===== src/rtl/pretrig_gate.sv =====
// pretrig_gate: gates pre-trigger requests into a delayed, fixed-width
// DAQ trigger with ack/timeout handshake, dead time and rate counters.
module pretrig_gate #(
  parameter int SIZE_DELAY  = 8,
  parameter int PULSE_WIDTH = 4,
  parameter int DEAD_TIME   = 16,
  parameter int ACK_TIMEOUT = 64,
  parameter int CNT_WIDTH   = 16
) (
  input  logic                  clk,
  input  logic                  reset,
  input  logic                  pretrig_in,
  input  logic                  enable,
  input  logic [SIZE_DELAY-1:0] gate_delay,
  input  logic                  daq_busy,
  input  logic                  daq_ack,
  input  logic                  cnt_clr,
  output logic                  trig_out,
  output logic                  busy_out,
  output logic                  ack_timeout,
  output logic [CNT_WIDTH-1:0]  cnt_accepted,
  output logic [CNT_WIDTH-1:0]  cnt_rejected
);

  typedef enum logic [2:0] {
    IDLE, DELAY, FIRE, WAIT_ACK, DEAD
  } state_t;

  localparam int TM1 =
    (PULSE_WIDTH > DEAD_TIME) ? PULSE_WIDTH : DEAD_TIME;
  localparam int TMAX =
    (TM1 > ACK_TIMEOUT) ? TM1 : ACK_TIMEOUT;
  localparam int TW = $clog2(TMAX + 1);

  localparam logic [TW-1:0] PW_LAST   = TW'(PULSE_WIDTH - 1);
  localparam logic [TW-1:0] ACK_LAST  = TW'(ACK_TIMEOUT - 1);
  localparam logic [TW-1:0] DEAD_LAST = TW'(DEAD_TIME - 1);
  localparam logic [TW-1:0] T_ONE     = TW'(1);
  localparam logic [SIZE_DELAY-1:0] D_ONE = SIZE_DELAY'(1);
  localparam logic [CNT_WIDTH-1:0]  C_ONE = CNT_WIDTH'(1);
  localparam logic [CNT_WIDTH-1:0]  C_MAX = '1;

  state_t                state_q, state_d;
  logic                  p1_q, p1_d;
  logic                  p0_q, p0_d;
  logic                  req_q, req_d;
  logic [SIZE_DELAY-1:0] dly_q, dly_d;
  logic [TW-1:0]         tmr_q, tmr_d;
  logic                  ack_seen_q, ack_seen_d;
  logic                  trig_q, trig_d;
  logic                  busy_q, busy_d;
  logic                  tmo_q, tmo_d;
  logic [CNT_WIDTH-1:0]  acc_q, acc_d;
  logic [CNT_WIDTH-1:0]  rej_q, rej_d;
  logic                  accept, reject, tmo_set;

  // Edge detect, FSM next state, sticky flag and saturating counters.
  always_comb begin
    p1_d       = pretrig_in;
    p0_d       = p1_q;
    req_d      = p1_q & ~p0_q;
    state_d    = state_q;
    dly_d      = dly_q;
    tmr_d      = tmr_q;
    ack_seen_d = ack_seen_q;
    tmo_set    = 1'b0;
    accept = req_q & enable & ~daq_busy
           & (state_q == IDLE);
    reject = req_q & enable
           & (daq_busy | (state_q != IDLE));
    unique case (state_q)
      IDLE: begin
        if (accept) begin
          dly_d      = gate_delay;
          tmr_d      = '0;
          ack_seen_d = 1'b0;
          state_d    = (gate_delay != '0) ? DELAY : FIRE;
        end
      end
      DELAY: begin
        dly_d = dly_q - D_ONE;
        if (dly_q == D_ONE) begin
          state_d = FIRE;
          tmr_d   = '0;
        end
      end
      FIRE: begin
        if (daq_ack) ack_seen_d = 1'b1;
        if (tmr_q == PW_LAST) begin
          state_d = WAIT_ACK;
          tmr_d   = '0;
        end else begin
          tmr_d = tmr_q + T_ONE;
        end
      end
      WAIT_ACK: begin
        if (daq_ack | ack_seen_q) begin
          state_d = DEAD;
          tmr_d   = '0;
        end else if (tmr_q == ACK_LAST) begin
          state_d = DEAD;
          tmr_d   = '0;
          tmo_set = 1'b1;
        end else begin
          tmr_d = tmr_q + T_ONE;
        end
      end
      DEAD: begin
        if (tmr_q == DEAD_LAST) begin
          state_d = IDLE;
        end else begin
          tmr_d = tmr_q + T_ONE;
        end
      end
      default: state_d = IDLE;
    endcase
    // trig_out lags FIRE by one cycle so the pulse is a clean flop output
    trig_d = (state_q == FIRE);
    busy_d = (state_d != IDLE);
    tmo_d  = cnt_clr ? 1'b0 : (tmo_q | tmo_set);
    if (cnt_clr)
      acc_d = '0;
    else if (accept && acc_q != C_MAX)
      acc_d = acc_q + C_ONE;
    else
      acc_d = acc_q;
    if (cnt_clr)
      rej_d = '0;
    else if (reject && rej_q != C_MAX)
      rej_d = rej_q + C_ONE;
    else
      rej_d = rej_q;
  end

  // All state registers; reset forces IDLE and drops trig_out at once.
  always_ff @(posedge clk or negedge reset) begin
    if (!reset) begin
      state_q    <= IDLE;
      p1_q       <= 1'b0;
      p0_q       <= 1'b0;
      req_q      <= 1'b0;
      dly_q      <= '0;
      tmr_q      <= '0;
      ack_seen_q <= 1'b0;
      trig_q     <= 1'b0;
      busy_q     <= 1'b0;
      tmo_q      <= 1'b0;
      acc_q      <= '0;
      rej_q      <= '0;
    end else begin
      state_q    <= state_d;
      p1_q       <= p1_d;
      p0_q       <= p0_d;
      req_q      <= req_d;
      dly_q      <= dly_d;
      tmr_q      <= tmr_d;
      ack_seen_q <= ack_seen_d;
      trig_q     <= trig_d;
      busy_q     <= busy_d;
      tmo_q      <= tmo_d;
      acc_q      <= acc_d;
      rej_q      <= rej_d;
    end
  end

  assign trig_out     = trig_q;
  assign busy_out     = busy_q;
  assign ack_timeout  = tmo_q;
  assign cnt_accepted = acc_q;
  assign cnt_rejected = rej_q;

endmodule


===== config.mk =====
export PLATFORM = asap7
export DESIGN_NAME = pretrig_gate
export DESIGN_NICKNAME = d
export VERILOG_FILES = /design/src/rtl/pretrig_gate.sv
export SDC_FILE = /design/constraint.sdc
export NUM_CORES = 1
export LEC_CHECK = 0
export ABC_AREA = 0
export BUFFER_PORTS_ARGS = -buffer_cell BUFx2_ASAP7_75t_R
export CAP_MARGIN = 25
export CORE_ASPECT_RATIO = 0.75
export CORE_MARGIN = 1
export CORE_UTILIZATION = 58
export CORNER = TC
export CTS_CLUSTER_DIAMETER = 25
export DETAILED_ROUTE_END_ITERATION = 10
export GPL_TIMING_DRIVEN = 0
export HOLD_SLACK_MARGIN = 3.0
export PLACE_DENSITY = 0.82
export SYNTH_ARGS = -nofsm -noshare
export SYNTH_HDL_FRONTEND = slang
export SYNTH_SLANG_ARGS = --single-unit

===== constraint.sdc =====
# times in ps, capacitances in fF
create_clock -name clk -period 460 [get_ports clk]
set_input_delay 46 -clock clk [delete_from_list [all_inputs] [get_ports clk]]
set_output_delay 46 -clock clk [all_outputs]
set_load 0.5 [all_outputs]

==> results of run 1 <==
layer usage:
layer	part of all wire [%]	wire length [um]
M5	3.6	30
M2	36	302
M4	13	105
M7	0	0
M6	0	0
M3	47	391
worst paths after layout:
kind                       slack (ps)  depth (start not counted)          endpoint
min in group asynchronous          34                          1          busy_out
hold / removal                      9                          2          dly_q[1]
setup reg to reg                   86                          8  cnt_accepted[13]
max in group asynchronous         375                          1   cnt_accepted[6]
setup / recovery                   86                          8  cnt_accepted[13]
hold reg to reg                    45                          1              p0_q
sequential cells by signal, indices dropped and copies added, names as in the netlist:
signal        count
ack_seen_q        1
ack_timeout       1
busy_out          1
cnt_accepted     16
cnt_rejected     16
dly_q             8
p0_d              1
p0_q              1
req_q             1
state_q           3
tmr_q             7
trig_out          1
power groups by stage:
| stage | clock network (uW) | registers [uW] | logic (uW) |
|---|---|---|---|
| after floorplan | 0 | 134 | 95.1 |
| after global placement | 0 | 136 | 110 |
| after detailed placement | 0 | 136 | 111 |
| after CTS | 99.5 | 133 | 112 |
| after global routing | 105 | 134 | 118 |
| final | 98.8 | 133 | 114 |
cell families (layout without fill, tap and decap cells):
kind of cell / Yosys count / in the layout / synth area share, %
AOI/OAI and AO/OA: 53 / 53 / 14.0
other: 1 / 57 / 0.0956
xor gates and xnor gates: 7 / 7 / 2.49
DFF: 57 / 57 / 47.2
and+or+nand+nor: 136 / 136 / 27.9
buffers and inverters: 74 / 143 / 8.22
metrics by stage:
step                hold slack, ps  std cells
floorplan                     24.8        384
global placement              49.0        489
detailed placement            49.6        489
CTS                           6.68        508
global route                  3.17        509
finish                        9.25        509
area by class of cell:
cell class	count	area, um2
plain buffers	13	1.09
clock buffers	15	1.36
clock inverters	1	0.0875
fillers	422	22.0
inverters	61	2.67
multi-input cells	196	20.3
flip-flops and latches	57	21.6
well taps	56	1.63
tie cells	57	2.49
repair buffers	53	3.86
Yosys cell counts (6+ instances only):
cell type,count
NAND2x1,22
OR2x2,7
DFFASRHQNx1,57
AOI21x1,6
OR4x1,20
AND3x1,28
OA211x2,7
BUFx2,11
OA21x2,6
OAI21x1,16
OR5x1,11
AND2x2,10
OR3x1,20
XNOR2x2,6
NOR2x1,9
INVx1,61
==> results.yml, run 1 <==
synthesis:
  synth_area_um2: 45.8
  postSynthCellCount: 328
  yosys_warnings: 1
  netlist.area_leader.share_pct: 47.2
  synth.area.top_cells: "DFFASRHQNx1 47%, INVx1 5.8%, AND3x1 5.4%"
  avgSynthCellArea_um2: 0.139
  yosys.area.top_type: "DFFASRHQNx1"
  synth_seq_cells: 57
  ys.flop_type: "DFFASRHQNx1"
  yosysUniqueCellTypes: 30
  synthArstFlopShare_pct: 100
  synth_seq_area_share_pct: 47.2
run_status:
  status: "complete, no violations"
setup_path:
  crit_start: "state_q[2]"
  slowest_stage: "DFFASRHQNx1"
  critPathTopFamily: "simple AND/OR/NAND/NOR gates"
  path_buf_inv: 3
  cp_common_cell: "OR5x1"
  critical_path_required_ps: 502
  path_class: "flip-flop to flip-flop"
  worst_path_largest_cell_delay_ps: 83
  start_kind: "flip-flop"
  end_kind: "flip-flop"
  worstPathMaxFanout: 8
  cp.arrival_ps: 417
  reg2reg_from: "state_q[2]"
  crit_chain: "INVx1, OR5x1, BUFx2, OR3x1, BUFx6f, OR5x1, NAND2x1, OA211x2"
pwr:
  swShare_pct: 37.7
  clkPwrFrac_pct: 28.6
  pwr-share-comb_pct: 32.9
  finalPower_uw: 345
  p_switching_uw: 130
  vdd_drop_max_uv: 2040
  p_leak_uw: 0.0404
  p_per_area_mw_per_mm2: 6260
  seqPwrFrac_pct: 38.5
  p_int_uw: 215
global_routing:
  grt-busiest-layer: "M2"
  globalRouteOverflowTotal: 0
  grtUsagem2_pct: 20.5
  grt_util_all_layers_pct: 8.65
  grt_start_max_net_pins: 58
  grt_pass1_vias: 3050
  use_m4_pct: 3.53
  grt_util_m3_pct: 15.8
  grt_pass1_wl_um: 1350
cts:
  post_cts_resized: 0
  htreeDepth: 3
  worstSkewPairLatency_ps: 61
  ctsHoldBuffers: 3
  cts_sinks: 57
  clockBufferDepth: 2
  cts_tree: "done"
  cts_setup_buffers: 0
  cts_made_buffers: 9
  root_buffer: "BUFx2"
  clkTransAtPathRegs_ps: 30
floorplan:
  die_h_um: 9.69
  rows: 28
  initial_core_util_pct: 59.3
  core-area_um2: 77.2
  die_w_um: 12.3
  die-area_um2: 119
  pin_count: 50
sta:
  worstMarginPinSlew_ps: 254
  setup_tns_ps: 0
  timing.final.hold_violations: 0
  drv_slew: 0
  relSlewSlack_pct: 20.7
  min_period_ps: 374
  max_freq_ghz: 2.67
  rsz0062_at_grt: "false"
  finalWorstSetupSlack_ps: 85.6
  setup_viol: 0
  finClkSkew_ps: 6.18
  period_share_pct: 81.4
job:
  drv_cap: 0
finish:
  syn_to_final_growth_pct: 20.5
  drive_gt1_share_pct: 27.4
  final_area_um2: 55.1
  diodes: 0
  fin_util_pct: 71.5
  layout_commonest_cell: "BUFx2"
  final_cell_mix: "77 x BUFx2, 61 x INVx1, 57 x DFFASRHQNx1, 57 x TIEHIx1, 28 x AND3x1"
  nets: 463
placed_design:
  dp_slack_ps: 95.5
  place_area_um2: 53.4
  dp.final_hpwl_um: 619
  gp_congestion: 0.588
  port_buffers: 49
drt:
  viasPerCell: 6.84
  vias: 3482
  wl_per_cell_um: 1.63
  ant_nets: 0
  drt_first_iter_violations: 83
  drtPass1Iterations: 4
  wl_um: 829
  route.detailed.drc: 0
worst_hold_path:
  hold_path.class: "input port to flip-flop"
  min_from: "gate_delay[1]"
Note: power is estimated with default switching activity, not from simulation.
==> run 2: changes to the inputs <==
--- a/config.mk
+++ b/config.mk
@@ -10,13 +10,13 @@
 export CAP_MARGIN = 25
 export CORE_ASPECT_RATIO = 0.75
 export CORE_MARGIN = 1
-export CORE_UTILIZATION = 58
+export CORE_UTILIZATION = 52
 export CORNER = TC
 export CTS_CLUSTER_DIAMETER = 25
 export DETAILED_ROUTE_END_ITERATION = 10
 export GPL_TIMING_DRIVEN = 0
 export HOLD_SLACK_MARGIN = 3.0
-export PLACE_DENSITY = 0.82
+export PLACE_DENSITY = 0.78
 export SYNTH_ARGS = -nofsm -noshare
 export SYNTH_HDL_FRONTEND = slang
 export SYNTH_SLANG_ARGS = --single-unit
==> constraint.sdc (replaced) <==
# times in ps, capacitances in fF
create_clock -name clk -period 320 [get_ports clk]
set_input_delay 32 -clock clk [delete_from_list [all_inputs] [get_ports clk]]
set_output_delay 32 -clock clk [all_outputs]
set_load 0.5 [all_outputs]
==> results.yml, run 2 (synthesis results as in run 1) <==
run_status:
  status: "finished, violations left"
  violations: "negative setup slack"
finish:
  syn_to_final_growth_pct: 28.7
  final_cell_mix: "67 x BUFx2, 60 x INVx1, 57 x DFFASRHQNx1, 57 x TIEHIx1, 34 x BUFx3"
  final_cells: 547
  drive_gt1_share_pct: 33.3
  layout_commonest_cell: "BUFx2"
  nets: 500
  diodes: 0
setup_path:
  end_kind: "flip-flop"
  path_class: "flip-flop to flip-flop"
  start_kind: "flip-flop"
  ff2ff_path_depth: 6
  critical_path_required_ps: 363
  cp.arrival_ps: 365
  reg2reg_from: "cnt_accepted[6]"
  worstPathMaxFanout: 4
  r2r_end: "cnt_accepted[13]"
  endpoint: "cnt_accepted[13]"
  r2r_setup_slack_ps: -2
  crit_start: "cnt_accepted[6]"
cts:
  worstSkewPairLatency_ps: 61
  htreeDepth: 3
  cts_sinks: 57
  root_buffer: "BUFx4"
  clkTransAtPathRegs_ps: 19
  cts_tree: "done"
  cts_made_buffers: 9
  clockBufferDepth: 2
placed_design:
  gp_congestion: 0.553
  dp.final_hpwl_um: 644
  dp_slack_ps: -30.5
  placedCellCount: 491
  port_buffers: 49
worst_hold_path:
  hold_path_depth: 4
  hold_path.class: "input port to flip-flop"
global_routing:
  grt_start_max_net_pins: 58
  globalRouteOverflowTotal: 0
  grt_pass1_vias: 3362
  grt_util_all_layers_pct: 9.01
  grt_pass1_wl_um: 1510
floorplan:
  die-area_um2: 130
  pin_count: 50
  initial_core_util_pct: 54.1
  die_w_um: 12.8
  rows: 29
  core-area_um2: 84.6
  die_h_um: 10.1
drt:
  drt_first_iter_violations: 80
  wl_per_cell_um: 1.68
  ant_nets: 0
  viasPerCell: 6.72
  drtPass1Iterations: 3
  vias: 3674
  route.detailed.drc: 0
  wl_um: 920
sta:
  setup_tns_ps: -2.02
  timing.final.hold_violations: 0
  max_freq_ghz: 3.11
  holdWs_ps: 8.85
  relSlewSlack_pct: 16.7
  finalWorstSetupSlack_ps: -2.02
  worstMarginPinSlew_ps: 266
  period_share_pct: 101
  min_period_ps: 322
  setup_viol: 1
  finClkSkew_ps: 3.76
  drv_slew: 0
  rsz0062_at_grt: "true"
job:
  drv_cap: 0
pwr:
  p_per_area_mw_per_mm2: 9480
  vdd_drop_max_uv: 4380
  finalPower_uw: 558
  p_leak_uw: 0.0477
-- run 2: cell count changes in the layout (fill, tap and decap cells not counted), sizes merged --
cell,previous run,this run
BUF,81,117
-- run 2: per-stage QoR --
step / util [%] / cell area [um2]
CTS: 68.7 / 58.1
global placement: 63.3 / 53.5
detailed placement: 63.3 / 53.5
finish: 69.6 / 58.9
floorplan: - / 48.2
global route: 69.6 / 58.9
-- run 2: critical path, stage by stage, from the launching register on --
cell and delay [ps]:
DFFASRHQNx1 63, OR5x1 53, OR5x1 53, OR3x1 42
OR5x1 50, NAND2x1 16, OA211x2 27
-- run 2: worst min-delay path by stage --
| stage | from | endpoint | slack [ps] |
|---|---|---|---|
| after global placement | pretrig_in | p0_d | 37 |
| final | gate_delay[5] | dly_q[5] | 9 |
| after detailed placement | pretrig_in | p0_d | 38 |
| after global routing | gate_delay[5] | dly_q[5] | 6 |
| after floorplan | reset | ack_seen_q | 11 |
| after CTS | pretrig_in | p0_d | 3 |
-- run 2: final cells by class --
class	instances	area, um2
Multi-Input combinational cell	196	20.4
Tie cell	57	2.49
Buffer	10	0.904
Inverter	61	2.68
Clock buffer	14	1.82
Fill cell	478	25.7
Sequential cell	57	21.6
Clock inverter	1	0.0729
Timing Repair Buffer	93	7.25
Tap cell	58	1.69
-- run 2: timing repair --
item                                   in CTS  in global routing
setup buffers                              20                 12
resized for setup                           7                  1
pin swaps                                   4                 16
setup endpoints to repair                  21                 22
endpoints found under the hold margin      10                  1
gates cloned                                0                  0
hold buffers                               11                  1
-- run 2: where the power goes --
| group | internal, uW | switching [uW] |
|---|---|---|
| registers | 167 | 20.6 |
| clock network | 106 | 75.3 |
| logic | 92.3 | 97.4 |
-- run 2: layer usage --
metal  global-route usage [%]  vias up  wire length (um)
M5                       3.23        0                35
M7                          0        -                 0
M1                          -     1389                 -
M3                       17.2      252               434
M2                       20.5     1990               340
M6                          0        0                 0
M4                       3.26       43               109
==> run 3: changes to the inputs <==
--- a/config.mk
+++ b/config.mk
@@ -8,15 +8,17 @@
 export ABC_AREA = 0
 export BUFFER_PORTS_ARGS = -buffer_cell BUFx2_ASAP7_75t_R
 export CAP_MARGIN = 25
+export CELL_PAD_IN_SITES_DETAIL_PLACEMENT = 1
+export CELL_PAD_IN_SITES_GLOBAL_PLACEMENT = 1
 export CORE_ASPECT_RATIO = 0.75
 export CORE_MARGIN = 1
-export CORE_UTILIZATION = 52
+export CORE_UTILIZATION = 46
 export CORNER = TC
 export CTS_CLUSTER_DIAMETER = 25
 export DETAILED_ROUTE_END_ITERATION = 10
 export GPL_TIMING_DRIVEN = 0
 export HOLD_SLACK_MARGIN = 3.0
-export PLACE_DENSITY = 0.78
+export PLACE_DENSITY_LB_ADDON = 0.1
 export SYNTH_ARGS = -nofsm -noshare
 export SYNTH_HDL_FRONTEND = slang
 export SYNTH_SLANG_ARGS = --single-unit
==> constraint.sdc (replaced) <==
# times in ps, capacitances in fF
create_clock -name clk -period 340 [get_ports clk]
set_input_delay 34 -clock clk [delete_from_list [all_inputs] [get_ports clk]]
set_output_delay 34 -clock clk [all_outputs]
set_load 0.5 [all_outputs]
==> results.yml, run 3 (synthesis results as in run 1) <==
finish:
  syn_to_final_growth_pct: 26.7
  final_cell_mix: "68 x BUFx2, 60 x INVx1, 57 x DFFASRHQNx1, 57 x TIEHIx1, 28 x AND3x1"
  final_cells: 538
  multi_input_area_um2: 20.4
  nets: 486
  final_area_um2: 58.0
  drive_gt1_share_pct: 31.5
  register_area_um2: 21.6
  layout_commonest_cell: "BUFx2"
  nFillCells: 751
  diodes: 0
sta:
  finClkSkew_ps: 3.67
  period_share_pct: 97.6
  finalWorstSetupSlack_ps: 8.21
  min_period_ps: 332
  drv_slew: 0
  rsz0062_at_grt: "false"
  timing.final.hold_violations: 0
  setup_viol: 0
  worstMarginPinSlew_ps: 262
  max_freq_ghz: 3.01
  relSlewSlack_pct: 18.2
  setup_tns_ps: 0
pwr:
  seqPwrFrac_pct: 33.8
  clkPwrFrac_pct: 34.6
  p_leak_uw: 0.0458
  p_switching_uw: 183
  swShare_pct: 34.7
  p_int_uw: 344
  vdd_drop_max_uv: 2120
  p_per_area_mw_per_mm2: 9090
  pwr-share-comb_pct: 31.6
drt:
  viasPerCell: 6.74
  vias: 3626
  route.detailed.drc: 0
  wl_per_cell_um: 1.87
  drt_first_iter_violations: 109
  wl_m2_um: 379
  routed-wl-m3_um: 488
  wl_m4_um: 109
  ant_nets: 0
  wl_um: 1010
  drtPass1Iterations: 4
setup_path:
  start_kind: "flip-flop"
  critPathTopFamily: "compound AO/OA/AOI/OAI gates"
  path_class: "flip-flop to flip-flop"
  r2r_setup_slack_ps: 8
  slowest_stage: "DFFASRHQNx1"
  path_buf_inv: 2
  cp.arrival_ps: 374
  cp_common_cell: "OA211x2"
  worstPathMaxFanout: 9
  crit_start: "state_q[0]"
  crit_chain: "BUFx3, OR5x1, OA211x2, BUFx2, OR2x2, OA211x2, OAI21x1"
  reg2reg_from: "state_q[0]"
  critical_path_required_ps: 382
  worst_path_largest_cell_delay_ps: 74
  end_kind: "flip-flop"
global_routing:
  grt_pass1_wl_um: 1630
  globalRouteOverflowTotal: 0
  grt_util_all_layers_pct: 8.95
  grt_start_max_net_pins: 58
  grt_pass1_vias: 3409
placed_design:
  gp_congestion: 0.538
  place_area_um2: 53.6
  placedCellCount: 495
  port_buffers: 49
  dp_slack_ps: -21.1
  dp.final_hpwl_um: 721
cts:
  worstSkewPairLatency_ps: 61
  clkTransAtPathRegs_ps: 20
  cts_tree: "done"
  root_buffer: "BUFx4"
  clockBufferDepth: 2
  cts_made_buffers: 9
  cts_sinks: 57
  htreeDepth: 3
run_status:
  status: "complete, no violations"
floorplan:
  core-area_um2: 95.8
  die_h_um: 10.6
  rows: 31
  pin_count: 50
  die_w_um: 13.5
  initial_core_util_pct: 47.7
  die-area_um2: 144
worst_hold_path:
  min_from: "pretrig_in"
  hold_path.class: "input port to flip-flop"
job:
  drv_cap: 0
==> run 3: cell types whose count changed in the layout (fill, tap and decap cells not counted), sizes merged <==
cell and delta:
INV -1, BUF -12
==> run 3: area by class of cell <==
type | count | area share, %
Sequential cell | 57 | 37.3
Multi-Input combinational cell | 196 | 35.1
Timing Repair Buffer | 76 | 9.98
Inverter | 61 | 4.63
Tie cell | 57 | 4.30
Clock buffer | 16 | 3.50
Tap cell | 62 | 3.12
Buffer | 13 | 2.09
==> run 3: timing repair <==
action | CTS | global route
pin swaps | 8 | 3
endpoints found under the hold margin | 9 | 2
hold buffers | 8 | 2
endpoints found under the setup margin | 12 | 21
setup buffers | 8 | 9
resized for setup | 1 | 6
==> run 3: stage by stage <==
stage | total power [uW] | util [%] | hold WS, ps
after floorplan | 310 | - | 12.8
after global placement | 335 | 55.9 | 39.4
after detailed placement | 337 | 55.9 | 39.5
after CTS | 522 | 59.4 | 3.17
after global routing | 544 | 60.5 | 3.54
final | 527 | 60.5 | 7.12
==> run 3: final timing paths <==
path	endpoint	cells after the start
min	p0_d	3
max in group asynchronous	cnt_accepted[13]	1
max reg2reg	tmr_q[1]	7
max	tmr_q[1]	7
min in group asynchronous	cnt_accepted[3]	1
min reg2reg	p0_q	1
==> run 3: tightest hold or removal path, delay by kind of cell <==
kind / cells / cell delay [ps]
buffers and inverters: 3 / 49
==> run 3: routing by layer <==
layer | part of all wire [%] | GRT usage, % | vias up
M5 | 2.9 | 2.74 | 0
M2 | 38 | 20.5 | 2007
M7 | 0 | 0 | -
M1 | - | - | 1362
M3 | 49 | 17.4 | 223
M6 | 0 | 0 | 0
M4 | 11 | 3.29 | 34
==> run 3: power groups by stage <==
stage / combinational (uW) / sequential [uW] / clock (uW)
2_1_floorplan: 129 / 181 / 0
3_3_place_gp: 150 / 185 / 0
3_5_place_dp: 152 / 185 / 0
4_1_cts: 160 / 179 / 183
5_1_grt: 175 / 180 / 190
6_report: 167 / 178 / 182
